[src/rtl/seq_prio_enc_pkg.sv]
// Shared types and default sizing for the sequential priority encoder.
package seq_prio_enc_pkg;

    localparam int N_DEF    = 8;
    localparam int IDXW_DEF = 3;

    typedef enum logic {
        IDLE  = 1'b0,
        DRAIN = 1'b1
    } state_t;

endpackage

[src/rtl/pri_find.sv]
// Combinational lowest-set-bit finder: binary index of the lowest set bit plus an any-set flag.
module pri_find #(
    parameter int N    = 8,
    parameter int IDXW = 3
) (
    input  logic [N-1:0]    vec,
    output logic [IDXW-1:0] idx,
    output logic            any
);

    always_comb begin
        idx = '0;
        any = |vec;
        // Scan from the top so the lowest set bit is the final assignment.
        for (int i = N - 1; i >= 0; i--) begin
            if (vec[i]) begin
                idx = IDXW'(i);
            end
        end
    end

endmodule

[src/rtl/seq_prio_encoder.sv]
// Sequential N-to-IDXW encoder: accepts a multi-hot vector and emits one index per beat.
// Build option SEQ_PRIO_ENC_MSB_FIRST_EN emits highest set index first instead of lowest.
module seq_prio_encoder
    import seq_prio_enc_pkg::*;
#(
    parameter int N    = N_DEF,
    parameter int IDXW = IDXW_DEF
) (
    input  logic            clk,
    input  logic            rst_n,
    input  logic            in_valid,
    output logic            in_ready,
    input  logic [N-1:0]    in_vec,
    output logic            out_valid,
    input  logic            out_ready,
    output logic [IDXW-1:0] out_idx,
    output logic            out_last,
    output logic            out_none
);

    generate
        if (IDXW != $clog2(N)) begin : g_bad_idxw
            $error("seq_prio_encoder: IDXW must equal clog2(N)");
        end
    endgenerate

    state_t         state_reg, state_next;
    logic [N-1:0]   pend_reg, pend_next;
    logic           none_reg, none_next;

    logic [N-1:0]    search_vec;
    logic [IDXW-1:0] find_idx;
    logic            find_any;
    logic [IDXW-1:0] cur_idx;
    logic [N-1:0]    emit_mask;
    logic            single;

`ifdef SEQ_PRIO_ENC_MSB_FIRST_EN
    // Reverse the search so the finder's "lowest" is our highest set bit.
    for (genvar gi = 0; gi < N; gi++) begin : g_rev
        assign search_vec[gi] = pend_reg[N-1-gi];
    end
    assign cur_idx = IDXW'(N - 1) - find_idx;
`else
    assign search_vec = pend_reg;
    assign cur_idx    = find_idx;
`endif

    pri_find #(
        .N    (N),
        .IDXW (IDXW)
    ) u_pri_find (
        .vec (search_vec),
        .idx (find_idx),
        .any (find_any)
    );

    assign emit_mask = N'(1) << cur_idx;
    // Exactly one bit left: this beat is the last of the vector.
    assign single    = find_any && ((pend_reg & (pend_reg - N'(1))) == '0);

    always_ff @(posedge clk) begin
        if (!rst_n) begin
            state_reg <= IDLE;
            pend_reg  <= '0;
            none_reg  <= 1'b0;
        end else begin
            state_reg <= state_next;
            pend_reg  <= pend_next;
            none_reg  <= none_next;
        end
    end

    always_comb begin
        state_next = state_reg;
        pend_next  = pend_reg;
        none_next  = none_reg;
        in_ready   = 1'b0;
        out_valid  = 1'b0;
        out_idx    = '0;
        out_last   = 1'b0;
        out_none   = 1'b0;

        unique case (state_reg)
            IDLE: begin
                in_ready = 1'b1;
                if (in_valid) begin
                    pend_next  = in_vec;
                    none_next  = (in_vec == '0);
                    state_next = DRAIN;
                end
            end
            DRAIN: begin
                out_valid = 1'b1;
                out_idx   = none_reg ? '0 : cur_idx;
                out_last  = none_reg || single;
                out_none  = none_reg;
                if (out_ready) begin
                    pend_next = pend_reg & ~emit_mask;
                    if (none_reg || single) begin
                        state_next = IDLE;
                        none_next  = 1'b0;
                    end
                end
            end
            default: begin
                state_next = IDLE;
            end
        endcase
    end

endmodule

[config.mk]
export PLATFORM = asap7
export DESIGN_NAME = seq_prio_encoder
export DESIGN_NICKNAME = d
export VERILOG_FILES = /design/src/rtl/seq_prio_enc_pkg.sv /design/src/rtl/pri_find.sv /design/src/rtl/seq_prio_encoder.sv
export SDC_FILE = /design/constraint.sdc
export NUM_CORES = 1
export LEC_CHECK = 0
export BUFFER_PORTS_ARGS = -buffer_cell BUFx2_ASAP7_75t_R
export CAP_MARGIN = 20
export CORE_AREA = 3 3 8.2 8.4
export CORNER = WC
export CTS_BUF_LIST = BUFx8_ASAP7_75t_R BUFx16f_ASAP7_75t_R
export CTS_CLUSTER_DIAMETER = 40
export CTS_CLUSTER_SIZE = 28
export DETAILED_ROUTE_END_ITERATION = 16
export DIE_AREA = 0 0 11.2 11.4
export PLACE_DENSITY = 0.7
export SLEW_MARGIN = 25
export SYNTH_ARGS = -nofsm -noshare
export SYNTH_HDL_FRONTEND = slang
export SYNTH_SLANG_ARGS = --single-unit
[constraint.sdc]
# times in ps, capacitances in fF
create_clock -name clk -period 620 [get_ports clk]
set_input_delay 62 -clock clk [delete_from_list [all_inputs] [get_ports clk]]
set_output_delay 62 -clock clk [all_outputs]
set_load 0.5 [all_outputs]
; Yosys cells after proc, flatten, opt, wreduce, memory -nomap -nowiden
; Cells that the tools add are included.
[op_classes]
reduce_logical = 7
n_addsub = 1
eq_ne = 3
muxes = 25
shifts = 1
bitwise_logic = 4
[ops]
columns = operator, n
row1 = two-way mux 3 bit, 10
row2 = bitwise AND 8 bit, 2
row3 = zero test 8 bit, 2
row4 = two-way mux 8 bit, 2
row5 = case mux 8 bit (2 select lines), 1
row6 = two-way mux 1 bit, 10
row7 = inverter 8 bit, 1
row8 = OR reduction 8 bit, 1
row9 = "<< shifter 1 x 3 -> 8 bit, first input constant", 1
row10 = "subtractor 8 x 1 -> 8 bit, second input constant", 1
row11 = "!= test 2 bit, second input constant", 2
row12 = case mux 1 bit (2 select lines), 2
row13 = AND reduction 3 bit, 1
row14 = "!= test 2 x 1 -> 1 bit, second input constant", 1
row15 = AND reduction 2 bit, 1
row16 = logical AND 1 bit, 1
row17 = logical OR 1 bit, 1
row18 = inverter 1 bit, 1
[totals]
output_inout_bits = 7
register_bits = 10

; Logic depth before layout (Yosys ltp)
; Gate-level depths: netlist of the first run.
[logic_depth]
ltp_word = 13
depth_mapped = 7
depth_no_buf = 5

; Cells and area by module
; A second synthesis of the first run with hierarchy kept.
[hier_totals]
hier_cells = 107
area_unflattened_um2 = 11.722
[by_module_without_submodules]
columns = mod, n_inst, seq_area_each_um2, cells_per_inst, area_per_inst_um2
row1 = seq_prio_encoder, 1, 2.916, 90, 10.293
row2 = pri_find, 1, 0.000, 17, 1.429

; Worst setup path before layout of the first run
; Ideal clock, no wire load.
[synth_path]
path_type = register -> register
start = register pend_reg[4]
end = register state_reg
path_stages_with_launch = 7
t_required_ps = 612.1
path_buffers = 1
arrival_ps = 379.7
period_less_slack_ps = 387.7
path_slack_ps = 232.3
cell_sequence = DFFHQNx1 -> AND5x2 -> AND4x1 -> AOI221x1 -> OR3x1 -> OA211x2 -> BUFx6f
[synth_between]
elab_chain_cells = 8
elab_cells_between_ends = 9
classes_between = add/sub (1) / mux (3) / bitwise (1) / reduce/logical (4)
[synth_rtl]
columns = item, line
row1 = from (decl), seq_prio_encoder.sv:28  ; logic [N-1:0] pend_reg, pend_next;
row2 = from (signal assigned), seq_prio_encoder.sv:69  ; pend_reg <= pend_next;
row3 = subtractor 8 x 1 -> 8 bit, seq_prio_encoder.sv:60  ; assign single = find_any && ((pend_reg & (pend_reg - N'(1))) == '0);
row4 = bitwise AND 8 bit, seq_prio_encoder.sv:60
row5 = zero test 8 bit, seq_prio_encoder.sv:60
row6 = logical AND 1 bit *, seq_prio_encoder.sv:60
row7 = logical OR 1 bit *, seq_prio_encoder.sv:100  ; if (none_reg || single) begin
row8 = two-way mux 1 bit *, seq_prio_encoder.sv:100
row9 = two-way mux 1 bit *, seq_prio_encoder.sv:98  ; if (out_ready) begin
row10 = case mux 1 bit (2 select lines) *, seq_prio_encoder.sv:84  ; unique case (state_reg)
row11 = to (signal assigned), seq_prio_encoder.sv:68  ; state_reg <= state_next;
row12 = to (decl), seq_prio_encoder.sv:27  ; state_t state_reg, state_next;
; Every way passes the cells marked *; elsewhere a longest branch is shown, timed or not.
; A chain may end at the register's enable or synchronous reset.

; Final worst setup path of the first run
[layout_path]
start = register pend_reg[3]
end = output port out_last
[layout_between]
elab_chain_cells = 6
elab_cells_between_ends = 7
classes_between = add/sub (1) / mux (1) / bitwise (1) / reduce/logical (4)
[layout_rtl]
columns = item, line
row1 = subtractor 8 x 1 -> 8 bit, seq_prio_encoder.sv:60
row2 = bitwise AND 8 bit, seq_prio_encoder.sv:60
row3 = zero test 8 bit, seq_prio_encoder.sv:60
row4 = logical AND 1 bit *, seq_prio_encoder.sv:60
row5 = logical OR 1 bit *, seq_prio_encoder.sv:96  ; out_last = none_reg || single;
row6 = two-way mux 1 bit *, seq_prio_encoder.sv:84
row7 = to (decl), seq_prio_encoder.sv:17  ; output logic out_last,
; Marks and branches as above.

==> metrics.md, run 1 <==
| Metric | Value |
|---|---|
| Status | `completed` |
| Synth area leaders | `DFFHQNx1, OA211x2, OAI21x1` |
| Routed via count | `893` |
| Die Ht | `11.40 um` |
| M4 wire length | `42 um` |
| Fin crit period | `516.6 ps` |
| Final setup TNS | `0 ps` |
| N_diodes | `0` |
| Synth area leader | `DFFHQNx1` |
| Sequential share of the synthesized area | `25.77%` |
| Flop pwr share | `31.2%` |
| Syn Nets | `106` |
| Fmax | `1.936 GHz` |
| Crit Path Class | `register to output port` |
| Total Wirelength | `257 um` |
| Pleak | `160.3 nW` |
| Post-route ant nets | `0` |
| GRT overflow | `0` |
| CTS tree | `done` |
| CTS buffer count | `3` |
| Ports | `19` |
| # fillers | `138` |
| Fin util | `51.30%` |
| Setup Fix Bufs, Post-CTS | `0` |
| Hold_buf cts | `0` |
| Clk root buf | `BUFx8` |
| Detailed Route Iter0 Violations | `6` |
| Rel. slew slack | `47.24%` |
| Critical Path AT | `455 ps` |
| Final Cycle Share | `83.33%` |
| Longest Clk Path Bufs | `2` |
| DR WL M3 | `104 um` |
| Die area | `127.7 um2` |
| Hold crit path type | `input pin to register` |
| DPL Wire Length | `214.2 um` |
| All-Layer GR Usage | `2.468%` |
| Clk_skew | `1.552 ps` |
| Clock share of power | `30.8%` |
| Largest register FFs | `8` |
| FF/Latch Area | `2.916 um2` |
| Power Density | `5436 nW/um2` |
| Clock sink count | `10` |
| Switching Share | `31.08%` |
| H-tree depth | `1` |
| Reg clk slew, reported paths | `17 ps` |
| RSZ-0062 raised after global routing | `false` |
| Largest net degree at the start of global routing | `13` |
| IO buf count | `18` |
| Commonest non-fill, non-tap cell in the layout | `BUFx2` |
| Yosys reg bits | `10` |
| NumNets Final | `120` |
| Syn Area/Cell | `0.1204 um2` |
| M2 Wirelength | `94 um` |
| R2R Path Start | `state_reg` |
| Core area | `26.32 um2` |
| Synth cell types | `24` |
| Startpoint types | `register` |
| Share of post-route cells with drive strength above 1 | `46.73%` |
| RD Place Congestion | `0.4768` |
| Via density per instance | `6.159` |
| Crit path launch | `pend_reg[3]` |
| Pint | `0.05042 mW` |
| Post-Synthesis Cell Area | `11.31 um2` |
| Post_cts resized | `0` |
| Max-slew violations | `0` |
| Final hold vios | `0` |
| Largest fanout on the critical path | `8` |
| First-pass GRT wire length | `397 um` |
| Critical Path RT | `558 ps` |
| Multi-input gate area | `7.071 um2` |
| Highest-count cells in the layout ignoring fill and taps | `BUFx2, DFFHQNx1, AND2x2` |
| Rows | `19` |
| Starting Density | `42.99%` |
| Switching power | `0.02281 mW` |
| Max Cap Viol | `0` |
| Syn-to-layout area delta | `19.33%` |
| Uppermost layer routed | `M5` |
| Initial DRT Pass Iterations | `2` |
| Slew @ Worst Pin | `168.8 ps` |
| Crit end category | `output port` |
| Number of global-route vias before repair | `839` |
| Synth Warn # | `1` |
| Final setup violation count | `0` |
| R2R Setup Slk | `179 ps` |
| Yosys top cell area share | `25.77%` |
| DRC errors left | `0` |
| Clock Latency Late Sink | `60 ps` |
| Hold wc startpoint | `rst_n` |
| VDD IR max | `2.229 mV` |
| Synthesized instance count | `94` |
| Die Width | `11.20 um` |
| Logic pwr share | `37.9%` |
| Wire per inst | `1.772 um` |
[critical path, stage by stage, from the launching register on]
cell and delay (ps):
DFFHQNx1 125, AND5x2 86, XNOR2x2 60, AOI221x1 28, OA21x2 41, NOR2x1 14
BUFx2 39
[routing by layer]
metal	GRT usage, %	vias to the layer above
M1	-	357
M2	4.771	478
M3	3.815	47
M4	2.386	11
M5	1.411	0
M6	0	0
M7	0	-
[cell type report]
class                      instances  share of cell area (%)
multi-input combinational         67                   52.38
sequential                        10                   21.60
timing repair buffer              19                   10.26
tap                               38                   8.207
clock buffer                       4                   5.184
inverter                           7                   2.376
[power by group through the flow]
stage | registers [mW] | clock network (mW) | logic (mW)
floorplan | 0.0203 | 0 | 0.0285
global placement | 0.0232 | 0 | 0.0278
detailed placement | 0.0233 | 0 | 0.0280
CTS | 0.0229 | 0.0227 | 0.0281
global route | 0.0231 | 0.0234 | 0.0294
finish | 0.0229 | 0.0226 | 0.0278
[synthesized netlist by cell type]
library cell  instances
DFFHQNx1             10
AND2x2                9
NOR2x1                7
OA211x2               7
OA21x2                7
OAI21x1               7
INVx1                 6
BUFx2                 5
AND3x1                4
AO21x1                4
AOI21x1               4
NAND2x1               4
AO32x1                3
BUFx6f                3
OR3x1                 3
OR4x1                 3
AND4x1                1
AND5x2                1
AOI221x1              1
BUFx3                 1
BUFx4f                1
INVx2                 1
MAJx2                 1
XNOR2x2               1
[per-stage QoR]
stage / hold WS, ps / total power [mW] / cells / cell area [um2] / worst slack, ps
final: 51.27 / 0.07339 / 145 / 13.50 / 103.4
after floorplan: 66.97 / 0.04873 / 94 / 11.31 / 232.3
after detailed placement: 116.8 / 0.05129 / 141 / 12.80 / 169.7
after global routing: 52.89 / 0.07587 / 145 / 13.50 / 93.09
after CTS: 51.69 / 0.07374 / 145 / 13.50 / 102.6
after global placement: 117.1 / 0.05099 / 141 / 12.80 / 171.4
[logic make-up (layout without fill, tap and decap cells)]
family / after synthesis / after routing / synth area share [%]
DFF: 10 / 10 / 25.77
AOI/OAI and AO/OA: 33 / 33 / 32.86
xor gates and xnor gates: 1 / 1 / 1.418
adders and majority gates: 1 / 1 / 1.160
and+or+nand+nor: 32 / 32 / 27.06
buffers and inverters: 17 / 30 / 11.73
[final timing paths]
path / cells after the start / to
worst max-delay path: 6 / out_last
worst min-delay path: 2 / pend_reg[3]
worst max register to register: 4 / pend_reg[7]
worst min register to register: 2 / none_reg
Note: power is estimated with default switching activity, not from simulation.
==> inputs of run 2 (changes only) <==
==> constraint.sdc (replaced) <==
# times in ps, capacitances in fF
create_clock -name clk -period 495 [get_ports clk]
set_input_delay 49.5 -clock clk [delete_from_list [all_inputs] [get_ports clk]]
set_output_delay 49.5 -clock clk [all_outputs]
set_load 0.5 [all_outputs]
==> run 2 against run 1 <==
Compared with the run above: global-route usage down 0.11 points; sequential share of layout area barely moved; cell count is 0.69% higher; non-clock buffer count up 2; register-to-register slack lost 80 ps; via count shrank 1.8%; highest routed layer unchanged; critical path depth stayed put; first-iteration DRC count increased by 83%.
==> metrics.md, run 2 (same netlist as run 1, synthesis figures left out) <==
| Metric | Value |
|---|---|
| Starting Density | `42.99%` |
| M3 Usage GRT | `3.746%` |
| Worst path cell trace | `AND5x2 > XNOR2x2 > AOI221x1 > OA21x2 > NOR2x1 > BUFx2` |
| GRT overflow | `0` |
| Power Density | `6385 nW/um2` |
| Final Cycle Share | `97.93%` |
| Crit Path Class | `register to output port` |
| Hold_buf cts | `0` |
| Delay-heaviest family, CP | `flip-flops` |
| Pleak | `159.4 nW` |
| Syn-to-layout area delta | `19.07%` |
| Clk root buf | `BUFx8` |
| Largest register FFs | `8` |
| RD Place Congestion | `0.4703` |
| H-tree depth | `1` |
| Routed via count | `877` |
| DP Area | `12.95 um2` |
| Final setup violation count | `0` |
| Initial DRT Pass Iterations | `4` |
| Slew @ Worst Pin | `155.7 ps` |
| Post_cts resized | `0` |
| Reg clk slew, reported paths | `16 ps` |
| Highest-count cells in the layout ignoring fill and taps | `BUFx2, DFFHQNx1, AND2x2` |
| Largest fanout on the critical path | `6` |
| Final hold vios | `0` |
| Share of post-route cells with drive strength above 1 | `47.22%` |
| All-Layer GR Usage | `2.357%` |
| IO buf count | `18` |
| Max Cap Viol | `0` |
| Longest Clk Path Bufs | `2` |
| Fin util | `51.19%` |
| Post-route ant nets | `0` |
| Die Ht | `11.40 um` |
| CP peak stage delay | `114 ps` |
| Number of global-route vias before repair | `837` |
| CP max stage cell | `DFFHQNx1` |
| Total Wirelength | `252 um` |
| Hold crit path type | `input pin to register` |
| Clock sink count | `10` |
| First-pass GRT wire length | `384 um` |
| Commonest non-fill, non-tap cell in the layout | `BUFx2` |
| Critical Path AT | `435 ps` |
| CTS tree | `done` |
| Final setup TNS | `0 ps` |
| Fin crit period | `484.7 ps` |
| Status | `completed` |
| Clk_skew | `1.215 ps` |
| VDD IR max | `3.172 mV` |
| Ports | `19` |
| M4 Usage GRT | `2.323%` |
| Largest net degree at the start of global routing | `14` |
| DPL Wire Length | `213.6 um` |
| Clock Latency Late Sink | `59 ps` |
| Wire per inst | `1.726 um` |
| Detailed Route Iter0 Violations | `11` |
| Max-slew violations | `0` |
| Die area | `127.7 um2` |
| # fillers | `145` |
| Crit end category | `output port` |
| N_diodes | `0` |
| NumNets Final | `122` |
| Startpoint types | `register` |
| Fmax | `2.063 GHz` |
| DRC errors left | `0` |
| Die Width | `11.20 um` |
| Setup Fix Bufs, Post-CTS | `0` |
| CTS buffer count | `3` |
| Via density per instance | `6.007` |
| Design Area, Final | `13.47 um2` |
| Hold slack final | `39.38 ps` |
| Core area | `26.32 um2` |
| Rows | `19` |
| Critical Path RT | `446 ps` |
| Busiest grt layer | `M2` |
| Rel. slew slack | `51.34%` |
| RSZ-0062 raised after global routing | `false` |
| GR Util M2 | `4.317%` |
| Crit path buf inv count | `1` |
==> run 2: layout make-up <==
type | count | area (um2) | share of cell area (%)
timing repair buffer | 21 | 1.531 | 11.36
sequential | 10 | 2.916 | 21.65
clock buffer | 3 | 0.5249 | 3.896
tap | 38 | 1.108 | 8.225
inverter | 7 | 0.3208 | 2.381
multi-input combinational | 67 | 7.071 | 52.49
==> run 2: path summary, 6_finish.rpt <==
path | start | to | slack, ps | cells after the start
worst max register to register | state_reg | pend_reg[3] | 98 | 4
worst min-delay path | rst_n | pend_reg[2] | 39 | 2
worst max-delay path | pend_reg[4] | out_last | 10 | 6
worst min register to register | none_reg | none_reg | 121 | 2
==> run 2: where the power goes <==
part	switching, mW	internal [mW]	leakage (nW)
registers	0.00391	0.0228	27.1
logic	0.0175	0.0192	122
clock network	0.00630	0.0160	9.90
==> run 2: per-layer routing <==
layer  routed length [um]  vias to the layer above
M6                      0                        0
M2                     98                      461
M3                     99                       43
M5                     17                        0
M1                      -                      360
M7                      0                        -
M4                     36                       13
==> run 2: through the flow <==
stage	setup slack, ps	cells	power (mW)
after global placement	75.67	143	0.06414
after floorplan	107.3	94	0.06100
after CTS	9.394	146	0.08659
final	10.25	146	0.08601
after global routing	0.7207	146	0.08910
after detailed placement	76.32	143	0.06439
==> inputs of run 3 (changes only) <==
--- a/config.mk
+++ b/config.mk
@@ -14,6 +14,7 @@
 export CTS_CLUSTER_SIZE = 28
 export DETAILED_ROUTE_END_ITERATION = 16
 export DIE_AREA = 0 0 11.2 11.4
+export MAX_ROUTING_LAYER = M5
 export PLACE_DENSITY = 0.7
 export SLEW_MARGIN = 25
 export SYNTH_ARGS = -nofsm -noshare
==> constraint.sdc (replaced) <==
# times in ps, capacitances in fF
create_clock -name clk -period 495 [get_ports clk]
set_input_delay 49.5 -clock clk [delete_from_list [all_inputs] [get_ports clk]]
set_output_delay 49.5 -clock clk [all_outputs]
set_load 2 [all_outputs]
==> run 3 against run 2 <==
Compared with the run above: combinational power up 8.4%; core utilization up 1.0 points; clock skew up 0.36 ps; die area unchanged; total power up 10%; critical path depth unchanged; first-iteration DRC count up 130%; final area up 1.9%; sequential cell count unchanged; via count up 3.9%; sequential share of layout area down 0.41 points; routed wire length up 6.7%; critical endpoint unchanged.
==> metrics.md, run 3 (same netlist as run 1, synthesis figures left out) <==
| Metric | Value |
|---|---|
| Share of post-route cells with drive strength above 1 | `48.18%` |
| H-tree depth | `1` |
| Placed cell count | `144` |
| VDD IR max | `4.088 mV` |
| Critical Path RT | `446 ps` |
| DPL Wire Length | `222.9 um` |
| Hold_buf cts | `0` |
| Crit path buf inv count | `1` |
| Initial DRT Pass Iterations | `2` |
| Pleak | `164.3 nW` |
| Max Cap Viol | `0` |
| R2R Path End | `none_reg` |
| R2R Path Start | `state_reg` |
| GRT overflow | `0` |
| Crit Path Class | `register to output port` |
| Total Wirelength | `269 um` |
| CP max stage cell | `DFFHQNx1` |
| Fin cells | `148` |
| Die Ht | `11.40 um` |
| Setup Fix Bufs, Post-CTS | `0` |
| DRC errors left | `0` |
| Number of global-route vias before repair | `807` |
| Core area | `26.32 um2` |
| Power Density | `6900 nW/um2` |
| CTS tree | `done` |
| Die area | `127.7 um2` |
| Rows | `19` |
| Max-slew violations | `0` |
| CP peak stage delay | `109 ps` |
| RD Place Congestion | `0.5298` |
| Crit end category | `output port` |
| Via density per instance | `6.155` |
| Post-route ant nets | `0` |
| Slew @ Worst Pin | `158.6 ps` |
| Largest net degree at the start of global routing | `17` |
| Clock Latency Late Sink | `60 ps` |
| Clock sink count | `10` |
| Clk root buf | `BUFx8` |
| Ports | `19` |
| Startpoint types | `register` |
| Final Cycle Share | `95.02%` |
| Syn-to-layout area delta | `21.39%` |
| Largest fanout on the critical path | `7` |
| NumNets Final | `123` |
| DP Area | `13.03 um2` |
| Post_cts resized | `0` |
| Commonest non-fill, non-tap cell in the layout | `BUFx2` |
| Fin crit period | `470.4 ps` |
| Status | `completed` |
| All-Layer GR Usage | `3.351%` |
| Rel. slew slack | `50.42%` |
| Worst Hold End | `pend_reg[2]` |
| Clk_skew | `1.576 ps` |
| WHS Path Cells | `2` |
| First-pass GRT wire length | `420 um` |
| Highest-count cells in the layout ignoring fill and taps | `BUFx2, DFFHQNx1, AND2x2` |
| Die Width | `11.20 um` |
| RSZ-0062 raised after global routing | `false` |
| Worst path cell trace | `AND5x2 > XNOR2x2 > AOI221x1 > OA21x2 > NOR2x1 > BUFx2` |
| Largest register FFs | `8` |
| Starting Density | `42.99%` |
| N_diodes | `0` |
| Hold crit path type | `input pin to register` |
| Final setup violation count | `0` |
| IO buf count | `18` |
| Longest Clk Path Bufs | `2` |
| CTS buffer count | `3` |
| Delay-heaviest family, CP | `flip-flops` |
| R2R Setup Slk | `100 ps` |
| Final setup TNS | `0 ps` |
| Fmax | `2.126 GHz` |
| Critical Path AT | `421 ps` |
| Detailed Route Iter0 Violations | `25` |
| Wire per inst | `1.818 um` |
| Design Area, Final | `13.73 um2` |
| Hold wc startpoint | `rst_n` |
| Routed via count | `911` |
| Reg clk slew, reported paths | `17 ps` |
| Final hold vios | `0` |
| R2R depth | `6` |
run 3: cell types whose count changed in the layout (fill, tap and decap cells not counted):
cell	delta
BUFx8	+1
BUFx3	+1
run 3: final cells by class:
cell class | instances | area (um2)
tap | 38 | 1.108
sequential | 10 | 2.916
fill | 151 | 12.58
multi-input combinational | 67 | 7.071
clock buffer | 4 | 0.6998
inverter | 7 | 0.3208
timing repair buffer | 22 | 1.618
run 3: routing by layer:
metal	track usage, %	wire [um]	vias up
M1	-	-	363
M2	5.636	106	475
M3	4.022	108	61
M4	2.418	43	12
M5	0.7671	10	0
M6	-	0	0
M7	-	0	-
run 3: worst max path at each step:
stage | startpoint | end | slack, ps | depth (start not counted)
5_1_grt | pend_reg[0] | out_last | 13 | 6
3_3_place_gp | state_reg | none_reg | 96 | 6
2_1_floorplan | pend_reg[4] | state_reg | 107 | 6
6_report | pend_reg[0] | out_last | 25 | 6
4_1_cts | pend_reg[0] | out_last | 23 | 6
3_5_place_dp | pend_reg[0] | out_last | 90 | 6
run 3: per-stage QoR:
stage          setup WS (ps)  hold slack (ps)  total power, mW  util, %
2_1_floorplan          107.3            54.47          0.06237        -
3_3_place_gp           96.35            104.8          0.06621    49.53
3_5_place_dp           90.29            105.2          0.06664    49.53
4_1_cts                23.14            40.76          0.09517    52.19
5_1_grt                12.87            42.10          0.09782    52.19
6_report               24.65            40.86          0.09476    52.19
run 3: where the power goes:
group	leakage (nW)	total (mW)	internal [mW]	switching, mW
sequential	27.1	0.0259	0.0228	0.00308
clock	13.2	0.0288	0.0213	0.00751
combinational	124	0.0400	0.0197	0.0202
total	164	0.0948	0.0638	0.0308
